### src/rtl/spi_slave_fsm_if.sv
// spi_slave_fsm_if: SPI pins plus the RAM-side word/byte handshake of the SPI slave.
//   master modport : the SPI master / RAM side (drives SS_n, MOSI, tx_data, tx_valid)
//   slave modport  : spi_slave_fsm (drives MISO, rx_data, rx_valid[, frame_err])
// Optional: `SPI_FRAME_ERR_EN adds the frame_err abort strobe.
interface spi_slave_fsm_if #(
  parameter int DW = 8
);
  logic          SS_n;
  logic          MOSI;
  logic          MISO;
  logic [DW+1:0] rx_data;
  logic          rx_valid;
  logic [DW-1:0] tx_data;
  logic          tx_valid;
`ifdef SPI_FRAME_ERR_EN
  logic          frame_err;

  modport master (output SS_n, MOSI, tx_data, tx_valid,
                  input  MISO, rx_data, rx_valid, frame_err);
  modport slave  (input  SS_n, MOSI, tx_data, tx_valid,
                  output MISO, rx_data, rx_valid, frame_err);
`else
  modport master (output SS_n, MOSI, tx_data, tx_valid,
                  input  MISO, rx_data, rx_valid);
  modport slave  (input  SS_n, MOSI, tx_data, tx_valid,
                  output MISO, rx_data, rx_valid);
`endif
endinterface

### src/rtl/spi_slave_fsm.sv
// spi_slave_fsm: SPI slave front end for the single-port RAM.
//   Deserialises DW+2-bit MOSI frames (MSB first) into rx_data with a one-cycle
//   rx_valid strobe; after a read-data frame it waits for tx_valid, latches tx_data
//   and shifts it out on MISO, MSB first. Remembers whether a read address has been
//   sent so a command bit of 1 selects READ_ADD or READ_DATA.
// Ports:
//   clk  - system clock, also the SPI bit clock
//   rst  - synchronous active-high reset
//   bus  - spi_slave_fsm_if.slave (SS_n, MOSI, MISO, rx_data, rx_valid, tx_data,
//          tx_valid, frame_err)
// Optional: `SPI_FRAME_ERR_EN enables frame_err, a one-cycle strobe when SS_n rises
//   mid-frame (1..DW+1 bits sampled) or during the tx_valid wait / MISO shift.
module spi_slave_fsm #(
  parameter int DW = 8
) (
  input  logic           clk,
  input  logic           rst,
  spi_slave_fsm_if.slave bus
);

  localparam int CW = $clog2(DW + 3);
  localparam int TW = $clog2(DW);

  typedef enum logic [2:0] {IDLE, CHK_CMD, WRITE, READ_ADD, READ_DATA} state_t;

  state_t        state, state_nx;
  logic [CW-1:0] bit_cnt, bit_cnt_nx;
  logic [DW:0]   rx_shift, rx_shift_nx;
  logic [DW+1:0] rx_data, rx_data_nx;
  logic          rx_valid, rx_valid_nx;
  logic          rd_addr_seen, rd_seen_nx;
  logic          done, done_nx;         // frame complete, holding until SS_n rises
  logic          tx_wait, tx_wait_nx;   // read-data frame done, waiting for tx_valid
  logic          tx_busy, tx_busy_nx;   // MISO shift in progress
  logic [DW-1:0] tx_shift, tx_shift_nx;
  logic [TW-1:0] tx_cnt, tx_cnt_nx;     // bits still to drive after the current one
  logic          miso, miso_nx;
`ifdef SPI_FRAME_ERR_EN
  logic          frame_err, err_nx;
`endif

  always_ff @(posedge clk) begin
    if (rst) begin
      state        <= IDLE;
      bit_cnt      <= '0;
      rx_shift     <= '0;
      rx_data      <= '0;
      rx_valid     <= 1'b0;
      rd_addr_seen <= 1'b0;
      done         <= 1'b0;
      tx_wait      <= 1'b0;
      tx_busy      <= 1'b0;
      tx_shift     <= '0;
      tx_cnt       <= '0;
      miso         <= 1'b0;
`ifdef SPI_FRAME_ERR_EN
      frame_err    <= 1'b0;
`endif
    end else begin
      state        <= state_nx;
      bit_cnt      <= bit_cnt_nx;
      rx_shift     <= rx_shift_nx;
      rx_data      <= rx_data_nx;
      rx_valid     <= rx_valid_nx;
      rd_addr_seen <= rd_seen_nx;
      done         <= done_nx;
      tx_wait      <= tx_wait_nx;
      tx_busy      <= tx_busy_nx;
      tx_shift     <= tx_shift_nx;
      tx_cnt       <= tx_cnt_nx;
      miso         <= miso_nx;
`ifdef SPI_FRAME_ERR_EN
      frame_err    <= err_nx;
`endif
    end
  end

  always_comb begin
    state_nx    = state;
    bit_cnt_nx  = bit_cnt;
    rx_shift_nx = rx_shift;
    rx_data_nx  = rx_data;
    rx_valid_nx = 1'b0;
    rd_seen_nx  = rd_addr_seen;
    done_nx     = done;
    tx_wait_nx  = tx_wait;
    tx_busy_nx  = tx_busy;
    tx_shift_nx = tx_shift;
    tx_cnt_nx   = tx_cnt;
    miso_nx     = miso;
`ifdef SPI_FRAME_ERR_EN
    err_nx      = 1'b0;
`endif
    if (state != IDLE && bus.SS_n) begin
      // Deselect: drop any partial frame or MISO shift; rd_addr_seen survives.
      state_nx    = IDLE;
      bit_cnt_nx  = '0;
      rx_shift_nx = '0;
      done_nx     = 1'b0;
      tx_wait_nx  = 1'b0;
      tx_busy_nx  = 1'b0;
      tx_shift_nx = '0;
      tx_cnt_nx   = '0;
      miso_nx     = 1'b0;
`ifdef SPI_FRAME_ERR_EN
      err_nx      = (bit_cnt != '0 && !done) || tx_wait || tx_busy;
`endif
    end else begin
      unique case (state)
        IDLE: begin
          if (!bus.SS_n) state_nx = CHK_CMD;
        end
        CHK_CMD: begin
          rx_shift_nx = {{DW{1'b0}}, bus.MOSI};
          bit_cnt_nx  = CW'(1);
          if (!bus.MOSI)         state_nx = WRITE;
          else if (rd_addr_seen) state_nx = READ_DATA;
          else                   state_nx = READ_ADD;
        end
        default: begin
          if (!done) begin
            if (bit_cnt == CW'(DW + 1)) begin
              rx_data_nx  = {rx_shift, bus.MOSI};
              rx_valid_nx = 1'b1;
              done_nx     = 1'b1;
              bit_cnt_nx  = CW'(DW + 2);
              if (state == READ_ADD) rd_seen_nx = 1'b1;
              if (state == READ_DATA) begin
                rd_seen_nx = 1'b0;
                tx_wait_nx = 1'b1;
              end
            end else begin
              rx_shift_nx = {rx_shift[DW-1:0], bus.MOSI};
              bit_cnt_nx  = bit_cnt + CW'(1);
            end
          end else if (tx_wait) begin
            if (bus.tx_valid) begin
              tx_wait_nx  = 1'b0;
              tx_busy_nx  = 1'b1;
              miso_nx     = bus.tx_data[DW-1];
              tx_shift_nx = {bus.tx_data[DW-2:0], 1'b0};
              tx_cnt_nx   = TW'(DW - 1);
            end
          end else if (tx_busy) begin
            if (tx_cnt != '0) begin
              miso_nx     = tx_shift[DW-1];
              tx_shift_nx = {tx_shift[DW-2:0], 1'b0};
              tx_cnt_nx   = tx_cnt - TW'(1);
            end else begin
              miso_nx    = 1'b0;
              tx_busy_nx = 1'b0;
            end
          end
        end
      endcase
    end
  end

  assign bus.MISO     = miso;
  assign bus.rx_data  = rx_data;
  assign bus.rx_valid = rx_valid;
`ifdef SPI_FRAME_ERR_EN
  assign bus.frame_err = frame_err;
`endif

endmodule

### src/flat_wrapper.sv
// flat-port wrapper written by rule: the top's interface ports become plain ports
module spi_slave_fsm_flat 
#(
  parameter int DW = 8
)
  (clk, rst, bus_SS_n, bus_MOSI, bus_tx_data, bus_tx_valid, bus_MISO, bus_rx_data, bus_rx_valid);
  spi_slave_fsm_if #(.DW(DW)) bus_i ();
  input  logic clk;
  input  logic rst;
  input wire logic [$bits(bus_i.SS_n)-1:0] bus_SS_n;
  input wire logic [$bits(bus_i.MOSI)-1:0] bus_MOSI;
  input wire logic [$bits(bus_i.tx_data)-1:0] bus_tx_data;
  input wire logic [$bits(bus_i.tx_valid)-1:0] bus_tx_valid;
  output wire logic [$bits(bus_i.MISO)-1:0] bus_MISO;
  output wire logic [$bits(bus_i.rx_data)-1:0] bus_rx_data;
  output wire logic [$bits(bus_i.rx_valid)-1:0] bus_rx_valid;
  assign bus_i.SS_n = bus_SS_n;
  assign bus_i.MOSI = bus_MOSI;
  assign bus_i.tx_data = bus_tx_data;
  assign bus_i.tx_valid = bus_tx_valid;
  assign bus_MISO = bus_i.MISO;
  assign bus_rx_data = bus_i.rx_data;
  assign bus_rx_valid = bus_i.rx_valid;
  spi_slave_fsm #(.DW(DW)) u_core (.clk(clk), .rst(rst), .bus(bus_i));
endmodule
### config.mk
export PLATFORM = asap7
export DESIGN_NAME = spi_slave_fsm_flat
export DESIGN_NICKNAME = d
export VERILOG_FILES = /design/src/rtl/spi_slave_fsm_if.sv /design/src/rtl/spi_slave_fsm.sv /design/src/flat_wrapper.sv
export SDC_FILE = /design/constraint.sdc
export NUM_CORES = 1
export LEC_CHECK = 0
export ABC_AREA = 1
export BUFFER_PORTS_ARGS = -buffer_cell BUFx4_ASAP7_75t_R
export CAP_MARGIN = 10
export CORE_MARGIN = 3
export CORE_UTILIZATION = 35
export CORNER = WC
export DETAILED_ROUTE_END_ITERATION = 16
export PLACE_DENSITY_LB_ADDON = 0.08
export RECOVER_POWER = 50
export SLEW_MARGIN = 10
export SYNTH_ARGS = -nofsm -noshare
export SYNTH_HDL_FRONTEND = slang
export SYNTH_SLANG_ARGS = --single-unit
### constraint.sdc
# times in ps, capacitances in fF
create_clock -name clk -period 810 [get_ports clk]
set_input_delay 81 -clock clk [delete_from_list [all_inputs] [get_ports clk]]
set_output_delay 81 -clock clk [all_outputs]
set_load 1 [all_outputs]
==> results of run 1 <==
==> metal layers <==
| layer | wire [microns] | part of all wire (%) |
|---|---|---|
| M7 | 0 | 0 |
| M6 | 0 | 0 |
| M5 | 38 | 6.7 |
| M4 | 27 | 4.8 |
| M3 | 266 | 47 |
| M2 | 231 | 41 |
==> report_power, final <==
group	total [mW]	switching (mW)	leakage, nW	internal [mW]
Clock	0.0217	0.0148	6.60	0.00682
Combinational	0.0130	0.00834	361	0.00430
Sequential	0.0507	0.00133	106	0.0493
==> through the flow <==
stage               std cells  hold slack [ps]  total power [mW]  setup WS [ps]  util, %
floorplan                 280             72.3            0.0642            431        -
global placement          361             96.7            0.0663            258     40.1
detailed placement        361             96.6            0.0662            253     40.1
CTS                       368             10.4            0.0865            249     40.7
global route              370             7.94            0.0879            213     40.8
finish                    370             14.4            0.0854            245     40.8
==> state kept, by name (all words and copies together), names as in the netlist, 3 cells and up <==
name                cells
u_core.bit_cnt          4
u_core.state            3
u_core.rx_shift         9
u_core.tx_shift         7
u_core.tx_cnt           3
u_core.bus.rx_data     10
==> worst max-delay path, delay by kind of cell, from the launching register on <==
family / cells / cell delay (ps)
and+or+nand+nor: 4 / 244
buffers and inverters: 3 / 148
DFF: 1 / 131
AOI/OAI and AO/OA: 1 / 19
==> worst paths after layout <==
check                                to  slack (ps)                from  cells past startpoint
setup / recovery  u_core.bus.rx_data[9]         245     u_core.state[1]                      8
setup reg to reg  u_core.bus.rx_data[9]         245     u_core.state[1]                      8
hold reg to reg      u_core.rx_shift[6]          90  u_core.rx_shift[5]                      2
hold / removal      u_core.rd_addr_seen          14                 rst                      2
==> cells in the final DEF (no fill, tap or decap) <==
cell type	n
AO21x1_ASAP7_75t_R	12
OAI21x1_ASAP7_75t_R	27
BUFx4_ASAP7_75t_R	24
OR3x1_ASAP7_75t_R	10
INVx3_ASAP7_75t_R	1
NOR2x2_ASAP7_75t_R	2
OA21x2_ASAP7_75t_R	3
BUFx2_ASAP7_75t_R	8
DFFHQNx1_ASAP7_75t_R	42
NAND2x1_ASAP7_75t_R	36
NAND3x1_ASAP7_75t_R	4
AOI21x1_ASAP7_75t_R	30
NOR2x1_ASAP7_75t_R	30
AOI211x1_ASAP7_75t_R	2
AND3x1_ASAP7_75t_R	2
XOR2x2_ASAP7_75t_R	1
NOR3x1_ASAP7_75t_R	1
AND2x4_ASAP7_75t_R	1
AND2x2_ASAP7_75t_R	13
BUFx4f_ASAP7_75t_R	2
INVx1_ASAP7_75t_R	49
==> area by class of cell <==
type	count	area [sq um]
flip-flops and latches	42	12.2
inverters	50	2.22
well taps	70	2.04
multi-input cells	174	17.7
repair buffers	27	2.76
clock buffers	7	0.510
fillers	489	54.4
==> logic make-up (layout without fill, tap and decap cells) <==
logic type,after synthesis,in the layout,share of synthesized area (%)
AND/OR/NAND/NOR,99,99,27.8
buffers and inverters,64,84,10.2
AO/OA/AOI/OAI,74,74,24.9
flip-flops,42,42,36.6
XOR/XNOR,1,1,0.479
==> cell usage after synthesis <==
cell | count | area share [%]
AOI211x1_ASAP7_75t_R | 2 | 1.0
OA21x2_ASAP7_75t_R | 3 | 0.91
NAND3x1_ASAP7_75t_R | 4 | 1.9
DFFHQNx1_ASAP7_75t_R | 42 | 37
INVx1_ASAP7_75t_R | 48 | 6.3
NAND2x2_ASAP7_75t_R | 2 | 0.87
BUFx3_ASAP7_75t_R | 6 | 1.6
BUFx6f_ASAP7_75t_R | 1 | 0.44
AND2x4_ASAP7_75t_R | 1 | 0.44
INVx2_ASAP7_75t_R | 1 | 0.17
INVx3_ASAP7_75t_R | 1 | 0.22
XOR2x2_ASAP7_75t_R | 1 | 0.48
AO21x1_ASAP7_75t_R | 12 | 3.1
AND2x2_ASAP7_75t_R | 13 | 3.4
AOI21x1_ASAP7_75t_R | 30 | 10
NOR3x1_ASAP7_75t_R | 1 | 0.48
NOR2x2_ASAP7_75t_R | 2 | 0.87
BUFx2_ASAP7_75t_R | 7 | 1.5
NAND2x1_ASAP7_75t_R | 34 | 8.9
OR3x1_ASAP7_75t_R | 10 | 2.6
AND3x1_ASAP7_75t_R | 2 | 0.52
NOR2x1_ASAP7_75t_R | 30 | 7.8
OAI21x1_ASAP7_75t_R | 27 | 9.4
==> out/qor.txt, run 1 <==
SYNTH
--------------------------------------------------------------------------------------------------------
Yosys warns                                                                                            1
Sequential area share after synthesis                                                              36.6%
Number of instances in the synthesized netlist                                                       280
Count of unique library cells instantiated by Yosys                                                   23
Cell Area, Synth                                                                              33.5 sq um
Flip-flop and latch count after synthesis                                                             42
Post-Synthesis Mean Instance Area                                                            0.120 sq um
Net count of the mapped netlist                                                                      293

PLACEMENT
--------------------------------------------------------------------------------------------------------
Count of buffers inserted at the top-level ports                                                      24
Detailed placement HPWL                                                                      423 microns
Final weighted congestion in routability-driven placement                                          0.489
Total cell area at the placement stage                                                        36.9 sq um

DETAILED ROUTING
--------------------------------------------------------------------------------------------------------
Number of remaining DRC errors                                                                         0
Via density                                                                                         5.62
Vias                                                                                               2,078
Post-detailed-route wirelength per cell                                                     1.52 microns
Number of optimization iterations in the first detailed-route pass                                     4
Number of violations reported at the end of detailed-routing iteration 0                              13
Count of nets left with antenna violations after detail routing                                        0
Aggregate routed wire length                                                                 563 microns

CELLS AND AREA
--------------------------------------------------------------------------------------------------------
Final net count                                                                                      313
Antenna Cells                                                                                          0
Proportion of layout cells with a drive suffix above 1                                             18.3%
Area growth syn-to-layout                                                                          11.9%
Final instance area                                                                           37.5 sq um

STA
--------------------------------------------------------------------------------------------------------
Period utilisation layout                                                                          69.8%
Unrepaired setup endpoints after global routing                                                    false
Worst max-slew margin expressed relative to the limit                                              6.75%
Post-layout min period                                                                            565 ps
Number of slew-limit violations in the final report                                                    0
Peak Freq                                                                                       1770 MHz
Accumulated negative setup slack                                                                    0 ps
Final-report setup violation count                                                                     0
Hold Fails Final Rpt                                                                                   0
Worst slew pin tran                                                                               298 ps
Clock tree skew after final layout                                                               8.35 ps

WORST SETUP PATH
--------------------------------------------------------------------------------------------------------
Crit-path max cell delay                                                                          131 ps
Data arrival time at the worst-slack endpoint                                                     625 ps
Maximum fanout count along the critical path                                                          11
WP data required                                                                                  870 ps
Crit. End Element                                                                                   flop
Startpoint Class                                                                                    flop
Setup Crit Path Kind                                                                        flop to flop
Critical Path Slowest Stage Cell                                                            DFFHQNx1_ASAP7_75t_R
Worst-path cell chain                                                                       NAND2x1 > NAND2x1 > INVx1 > NAND3x1 > BUFx4f > BUFx4f > OAI21x1 > NOR2x1

GLOBAL ROUTE
--------------------------------------------------------------------------------------------------------
M4 Track Usage GR                                                                                  1.09%
Largest net degree at the start of global routing                                                     22
Remaining global-route overflow                                                                        0
GRT Resource Usage Total                                                                           2.87%
Most used routing layer in global routing                                                             M2
Global-route M2 utilization                                                                        5.93%
M3 routing resource usage after global routing                                                     5.61%
Via count of the first global-routing pass                                                         2,073
Wire length of the first global-routing pass                                                 945 microns

CTS
--------------------------------------------------------------------------------------------------------
Master cell of the clock root buffer                                                        BUFx2_ASAP7_75t_R
Count of hold-fix buffers inserted at cts                                                              0
Post-CTS setup-driven buffer insertion count                                                           0
Htree depth                                                                                            2
CTS tree                                                                                           built
Post-cts sizing count                                                                                  0
Post-CTS clock slew at the launch and capture registers of the worst setup and hold paths          54 ps
Count of clock tree sinks                                                                             42
Later-pin clock latency in the skew report                                                         81 ps
Number of clock buffers inserted by TritonCTS                                                          5
Maximum buffer depth of the clock tree                                                                 2

WORST HOLD PATH
--------------------------------------------------------------------------------------------------------
Classification of the worst-slack hold path                                                 primary input to flop

POWER
--------------------------------------------------------------------------------------------------------
Peak supply drop                                                                              0.000673 V
Static leakage                                                                                    474 nW
Total power divided by cell area                                                            2280 nW/um^2

FLOORPLAN
--------------------------------------------------------------------------------------------------------
Row count                                                                                             35
Die X-Extent                                                                                15.8 microns
Top-level I/O count                                                                                   25
Initial core utilization                                                                           36.5%
Area of the die                                                                                249 sq um
Placeable core region                                                                         91.9 sq um
Vertical die dimension                                                                      15.8 microns

RUN STATUS
--------------------------------------------------------------------------------------------------------
Result of the run                                                                           finished clean

JOB
--------------------------------------------------------------------------------------------------------
Number of maximum-capacitance constraint violations                                                    0

Note: power is estimated with default switching activity, not from simulation.
==> run 2, diff against run 1 <==
--- a/config.mk
+++ b/config.mk
@@ -5,7 +5,7 @@
 export SDC_FILE = /design/constraint.sdc
 export NUM_CORES = 1
 export LEC_CHECK = 0
-export ABC_AREA = 1
+export ABC_AREA = 0
 export BUFFER_PORTS_ARGS = -buffer_cell BUFx4_ASAP7_75t_R
 export CAP_MARGIN = 10
 export CORE_MARGIN = 3
==> constraint.sdc (replaced) <==
# times in ps, capacitances in fF
create_clock -name clk -period 528 [get_ports clk]
set_input_delay 52.8 -clock clk [delete_from_list [all_inputs] [get_ports clk]]
set_output_delay 52.8 -clock clk [all_outputs]
set_load 1 [all_outputs]
==> run 2 against run 1 <==
Synthesized cell count shrank 14%. Clock-buffer cell count grew 1. Critical path depth shrank 5. Global-route usage is essentially flat. Critical endpoint is now u_core.bus.rx_data[1]. Sequential power grew 49%. Worst setup slack lost 180 ps. First-iteration DRC count grew 140%. Largest cell class unchanged. Worst hold slack lost 6.7 ps. Final cell count shrank 15%. Register-to-register slack lost 180 ps. Core utilization shrank 1.1 points. Via count shrank 9.7%.
==> out/qor.txt, run 2 <==
RUN STATUS
--------------------------------------------------------------------------------------------------------
Result of the run                                                                           finished clean

WORST SETUP PATH
--------------------------------------------------------------------------------------------------------
Worst-path cell chain                                                                       NAND2x1 > AND4x1 > OA211x2
Crit-path max cell delay                                                                          161 ps
Total buffers and inverters traversed by the critical path                                             0
Maximum fanout count along the critical path                                                          21
Critical Path Slowest Stage Cell                                                            AND4x1_ASAP7_75t_R
Crit. End Element                                                                                   flop
Setup Crit Path Kind                                                                        flop to flop
Depth of the critical timing path with buffers and inverters included                                  3
WP data required                                                                                  587 ps
Data arrival time at the worst-slack endpoint                                                     523 ps
Cell count of the worst reg-to-reg path                                                                3
Startpoint Class                                                                                    flop
Worst path top cell family by delay                                                         simple AND/OR/NAND/NOR gates

GLOBAL ROUTE
--------------------------------------------------------------------------------------------------------
Wire length of the first global-routing pass                                                 853 microns
GRT Resource Usage Total                                                                           2.82%
Largest net degree at the start of global routing                                                     22
Remaining global-route overflow                                                                        0
Via count of the first global-routing pass                                                         1,779

POWER
--------------------------------------------------------------------------------------------------------
Peak supply drop                                                                               0.00110 V
Proportion of power drawn by flip-flops and latches                                                59.0%
Power Internal                                                                                 0.0972 mW
Clk pwr share                                                                                      32.5%
Net switching power of the design                                                              0.0306 mW
Total power divided by cell area                                                            3880 nW/um^2
Switching power share of the total                                                                 23.8%
Static leakage                                                                                    456 nW
Combinational group share of total power                                                            8.5%
Pwr Total                                                                                       0.128 mW

SYNTH
--------------------------------------------------------------------------------------------------------
Post-Synthesis Mean Instance Area                                                            0.127 sq um
Most instantiated cells after synthesis                                                     DFFHQNx1_ASAP7_75t_R (42), INVx1_ASAP7_75t_R (30), NAND2x1_ASAP7_75t_R (30)
Flip-flop and latch count after synthesis                                                             42
Fraction of post-synthesis cell area in the top cell type by area                                  39.8%
Yosys warns                                                                                            1
Proportion of synthesized flip-flops having asynchronous set or reset                                 0%
Net count of the mapped netlist                                                                      255
Cell Area, Synth                                                                              30.8 sq um
Main synth FF type                                                                          DFFHQNx1_ASAP7_75t_R
Biggest area consumer among synthesized cells                                               DFFHQNx1_ASAP7_75t_R
Count of unique library cells instantiated by Yosys                                                   28
Synth top area cells                                                                        DFFHQNx1_ASAP7_75t_R (40%), NAND2x1_ASAP7_75t_R (8.5%), OA211x2_ASAP7_75t_R (6.8%)
Sequential area share after synthesis                                                              39.8%
Number of instances in the synthesized netlist                                                       242
Cell with the most instances after synthesis                                                DFFHQNx1_ASAP7_75t_R

DETAILED ROUTING
--------------------------------------------------------------------------------------------------------
Aggregate routed wire length                                                                 532 microns
Count of nets left with antenna violations after detail routing                                        0
Vias                                                                                               1,877
Number of remaining DRC errors                                                                         0
Number of optimization iterations in the first detailed-route pass                                     3
Post-detailed-route wirelength per cell                                                     1.68 microns
Via density                                                                                         5.94
Number of violations reported at the end of detailed-routing iteration 0                              31

STA
--------------------------------------------------------------------------------------------------------
Hold Fails Final Rpt                                                                                   0
Clock tree skew after final layout                                                               11.5 ps
Worst max-slew margin expressed relative to the limit                                              17.6%
Worst slew pin tran                                                                               264 ps
Period utilisation layout                                                                          87.9%
Number of slew-limit violations in the final report                                                    0
Post-layout min period                                                                            464 ps
Accumulated negative setup slack                                                                    0 ps
Peak Freq                                                                                       2150 MHz
Final-report setup violation count                                                                     0
Unrepaired setup endpoints after global routing                                                    false

CELLS AND AREA
--------------------------------------------------------------------------------------------------------
Highest-count cells in the layout ignoring fill and taps                                    DFFHQNx1_ASAP7_75t_R (42), INVx1_ASAP7_75t_R (30), NAND2x1_ASAP7_75t_R (30)
Final net count                                                                                      262
Area growth syn-to-layout                                                                          7.33%
Proportion of layout cells with a drive suffix above 1                                             33.2%
Antenna Cells                                                                                          0
Number of flip-flops in the largest register                                                          10
Most frequent standard cell in the layout excluding fill and tap cells                      DFFHQNx1_ASAP7_75t_R
Top flop regs                                                                               u_core.bus.rx_data (10), u_core.rx_shift (9), u_core.tx_shift (7)
Register containing the most flip-flops in the final layout                                 u_core.bus.rx_data

PLACEMENT
--------------------------------------------------------------------------------------------------------
Detailed placement HPWL                                                                      406 microns
Final weighted congestion in routability-driven placement                                          0.506
Count of buffers inserted at the top-level ports                                                      24

CTS
--------------------------------------------------------------------------------------------------------
CTS tree                                                                                           built
Post-CTS clock slew at the launch and capture registers of the worst setup and hold paths          64 ps
Post-CTS setup-driven buffer insertion count                                                           0
Number of clock buffers inserted by TritonCTS                                                          5
Master cell of the clock root buffer                                                        BUFx2_ASAP7_75t_R
Later-pin clock latency in the skew report                                                         83 ps
Htree depth                                                                                            2
Maximum buffer depth of the clock tree                                                                 2
Count of clock tree sinks                                                                             42

JOB
--------------------------------------------------------------------------------------------------------
Number of maximum-capacitance constraint violations                                                    0

FLOORPLAN
--------------------------------------------------------------------------------------------------------
Vertical die dimension                                                                      15.4 microns
Placeable core region                                                                         83.2 sq um
Row count                                                                                             33
Area of the die                                                                                237 sq um
Initial core utilization                                                                           37.0%
Die X-Extent                                                                                15.4 microns
Top-level I/O count                                                                                   25

WORST HOLD PATH
--------------------------------------------------------------------------------------------------------
Number of cells on the worst hold path                                                                 3
Classification of the worst-slack hold path                                                 primary input to flop

[run 2: logic make-up (layout without fill, tap and decap cells)]
| family | count (synthesis) | after routing | synth area share [%] |
|---|---|---|---|
| compound gates | 53 | 53 | 19.2 |
| xor+xnor | 2 | 2 | 1.09 |
| buf+inv | 59 | 67 | 14.9 |
| flops | 42 | 42 | 39.8 |
| simple gates | 86 | 86 | 25.1 |
[run 2: stage by stage]
stage                     setup WS [ps]  cell area [sq um]  std cells  utilization [%]  hold WS, ps
final                              63.7               33.1        316             39.7         7.75
after detailed placement           96.9               32.3        307             38.7         91.9
after global routing               44.8               33.1        316             39.7        0.273
after global placement              104               32.3        307             38.7         91.8
after CTS                          83.3               33.0        315             39.7         5.33
after floorplan                     152               30.8        242                -         63.0
[run 2: metal layers]
metal	global-route usage [%]	routed length, microns
M7	0	0
M6	0	0
M5	0.926	19
M4	1.54	43
M3	4.86	223
M2	6.48	245
[run 2: worst paths after layout]
kind,startpoint,slack [ps],end
setup / recovery,u_core.state[2],64,u_core.bus.rx_data[1]
hold / removal,rst,8,u_core.rd_addr_seen
hold reg to reg,u_core.rd_addr_seen,91,u_core.rd_addr_seen
setup reg to reg,u_core.state[2],64,u_core.bus.rx_data[1]
[run 2: cell type report]
cell class,instances,area [sq um]
inverters,32,1.52
clock buffers,8,0.758
well taps,66,1.92
repair buffers,27,2.67
flip-flops and latches,42,12.2
multi-input cells,141,14.0
fillers,439,50.2
[run 2: worst reg2reg max path, stage delays in order (launching register included)]
cell,delay (ps)
DFFHQNx1_ASAP7_75t_R,130
NAND2x1_ASAP7_75t_R,60
AND4x1_ASAP7_75t_R,161
OA211x2_ASAP7_75t_R,89
[run 2: power groups by stage]
stage                     Clock, mW  Combinational (mW)  Sequential [mW]
after floorplan                   0             0.00778           0.0788
after global placement            0              0.0110           0.0790
after detailed placement          0              0.0109           0.0790
after CTS                    0.0426              0.0110           0.0757
after global routing         0.0446              0.0116           0.0758
final                        0.0416              0.0109           0.0757
[run 2: what timing repair did]
item                                   CTS  global route
endpoints found under the hold margin    0             1
gates resized for setup                  0             0
hold buffers                             0             1
==> run 3, diff against run 2 <==
--- a/config.mk
+++ b/config.mk
@@ -13,7 +13,6 @@
 export CORNER = WC
 export DETAILED_ROUTE_END_ITERATION = 16
 export PLACE_DENSITY_LB_ADDON = 0.08
-export RECOVER_POWER = 50
 export SLEW_MARGIN = 10
 export SYNTH_ARGS = -nofsm -noshare
 export SYNTH_HDL_FRONTEND = slang
==> run 3 against run 2 <==
Wire length fell by 0.19%. Clock skew about the same. Die area is the same. Maximum frequency rose by 4.5%. Total power barely moved. Non-clock buffer count unchanged. Clock power hardly changed. Core utilization hardly changed. Global-route usage is the same. Sequential power about the same. Largest power group unchanged. Via count is essentially flat. Largest cell class unchanged.
==> out/qor.txt, run 3 (synthesized netlist as in run 2, its figures left out) <==
POWER
--------------------------------------------------------------------------------------------------------
Peak supply drop                                                                               0.00110 V
Total power divided by cell area                                                            3880 nW/um^2
Static leakage                                                                                    457 nW

JOB
--------------------------------------------------------------------------------------------------------
Number of maximum-capacitance constraint violations                                                    0

CTS
--------------------------------------------------------------------------------------------------------
Post-cts sizing count                                                                                  0
Maximum buffer depth of the clock tree                                                                 2
Later-pin clock latency in the skew report                                                         83 ps
Count of clock tree sinks                                                                             42
Htree depth                                                                                            2
Master cell of the clock root buffer                                                        BUFx2_ASAP7_75t_R
Post-CTS clock slew at the launch and capture registers of the worst setup and hold paths          64 ps
Number of clock buffers inserted by TritonCTS                                                          5
CTS tree                                                                                           built

WORST SETUP PATH
--------------------------------------------------------------------------------------------------------
Maximum fanout count along the critical path                                                          16
Crit. End Element                                                                                   flop
WP data required                                                                                  585 ps
Setup Crit Path Kind                                                                        flop to flop
Data arrival time at the worst-slack endpoint                                                     502 ps
Startpoint Class                                                                                    flop

STA
--------------------------------------------------------------------------------------------------------
Number of slew-limit violations in the final report                                                    0
Worst max-slew margin expressed relative to the limit                                              36.7%
Peak Freq                                                                                       2250 MHz
Unrepaired setup endpoints after global routing                                                    false
Worst slew pin tran                                                                               202 ps
Final-report setup violation count                                                                     0
Accumulated negative setup slack                                                                    0 ps
Period utilisation layout                                                                          84.1%
Hold Worst Slack                                                                                 7.73 ps
Hold Fails Final Rpt                                                                                   0
Clock tree skew after final layout                                                               11.5 ps
Post-layout min period                                                                            444 ps

FLOORPLAN
--------------------------------------------------------------------------------------------------------
Placeable core region                                                                         83.2 sq um
Die X-Extent                                                                                15.4 microns
Initial core utilization                                                                           37.0%
Area of the die                                                                                237 sq um
Top-level I/O count                                                                                   25
Vertical die dimension                                                                      15.4 microns
Row count                                                                                             33

PLACEMENT
--------------------------------------------------------------------------------------------------------
Detailed placement HPWL                                                                      406 microns
Count of buffers inserted at the top-level ports                                                      24
Final weighted congestion in routability-driven placement                                          0.506

CELLS AND AREA
--------------------------------------------------------------------------------------------------------
Reg area                                                                                      12.2 sq um
Number of flip-flops in the largest register                                                          10
Register containing the most flip-flops in the final layout                                 u_core.bus.rx_data
Highest-count cells in the layout ignoring fill and taps                                    DFFHQNx1_ASAP7_75t_R (42), INVx1_ASAP7_75t_R (30), NAND2x1_ASAP7_75t_R (30)
Proportion of layout cells with a drive suffix above 1                                             33.6%
Area growth syn-to-layout                                                                          7.38%
Total area of multi-input combinational cells                                                 14.0 sq um
Share of the core filled with cells                                                                39.7%
Antenna Cells                                                                                          0
Top flop regs                                                                               u_core.bus.rx_data (10), u_core.rx_shift (9), u_core.tx_shift (7)
Final net count                                                                                      262
Most frequent standard cell in the layout excluding fill and tap cells                      DFFHQNx1_ASAP7_75t_R
Filler Cell Count                                                                                    438

GLOBAL ROUTE
--------------------------------------------------------------------------------------------------------
Largest net degree at the start of global routing                                                     22
Remaining global-route overflow                                                                        0
GRT Resource Usage Total                                                                           2.82%
Wire length of the first global-routing pass                                                 853 microns
Via count of the first global-routing pass                                                         1,779

DETAILED ROUTING
--------------------------------------------------------------------------------------------------------
Post-detailed-route wirelength per cell                                                     1.68 microns
Number of remaining DRC errors                                                                         0
Via density                                                                                         5.94
Aggregate routed wire length                                                                 531 microns
Number of optimization iterations in the first detailed-route pass                                     3
Count of nets left with antenna violations after detail routing                                        0
Vias                                                                                               1,876
Number of violations reported at the end of detailed-routing iteration 0                              30

RUN STATUS
--------------------------------------------------------------------------------------------------------
Result of the run                                                                           finished clean

WORST HOLD PATH
--------------------------------------------------------------------------------------------------------
Classification of the worst-slack hold path                                                 primary input to flop

[run 3: cell count changes in the layout (fill, tap and decap cells not counted)]
cell                previous run  this run
AND4x2_ASAP7_75t_R             1         2
AND4x1_ASAP7_75t_R             4         3
[run 3: per-layer routing]
metal / wire (microns) / global-route usage (%) / part of all wire [%] / vias up
M7: 0 / 0 / 0 / -
M6: 0 / 0 / 0 / 0
M5: 19 / 0.926 / 3.6 / 0
M4: 44 / 1.54 / 8.3 / 16
M3: 222 / 4.86 / 42 / 64
M2: 244 / 6.48 / 46 / 992
M1: - / - / - / 804
[run 3: power by group]
part	leakage [nW]	internal, mW	switching [mW]
clock network	11.8	0.0179	0.0237
logic	339	0.00453	0.00602
registers	106	0.0747	0.000854
total	457	0.0972	0.0306
[run 3: final timing paths]
check,cells past startpoint,end,slack (ps),from
worst max-delay path,5,u_core.tx_shift[3],84,u_core.tx_wait
worst min-delay path,3,u_core.rd_addr_seen,8,rst
worst max register to register,5,u_core.tx_shift[3],84,u_core.tx_wait
worst min register to register,1,u_core.rd_addr_seen,91,u_core.rd_addr_seen
[run 3: per-stage QoR]
stage / setup slack (ps) / power, mW / cell area, sq um / std cells
finish: 83.9 / 0.128 / 33.1 / 316
detailed placement: 96.9 / 0.0899 / 32.3 / 307
CTS: 83.3 / 0.129 / 33.0 / 315
global route: 72.4 / 0.132 / 33.1 / 316
global placement: 104 / 0.0899 / 32.3 / 307
floorplan: 152 / 0.0866 / 30.8 / 242
[run 3: layout make-up]
cell class | count | area share [%]
repair buffers | 27 | 8.07
clock buffers | 8 | 2.29
flip-flops and latches | 42 | 37.0
multi-input cells | 141 | 42.2
well taps | 66 | 5.82
inverters | 32 | 4.58
[run 3: repair_timing]
| item | CTS | global route |
|---|---|---|
| hold endpoints to repair | 0 | 1 |
| setup buffers | 0 | 0 |
| hold buffers | 0 | 1 |
[run 3: worst max-delay path, cell delays in order (launching register included)]
cell and delay, ps:
DFFHQNx1_ASAP7_75t_R 122, BUFx2_ASAP7_75t_R 80, AO221x1_ASAP7_75t_R 83, BUFx2_ASAP7_75t_R 66, NAND2x1_ASAP7_75t_R 25, OA211x2_ASAP7_75t_R 41
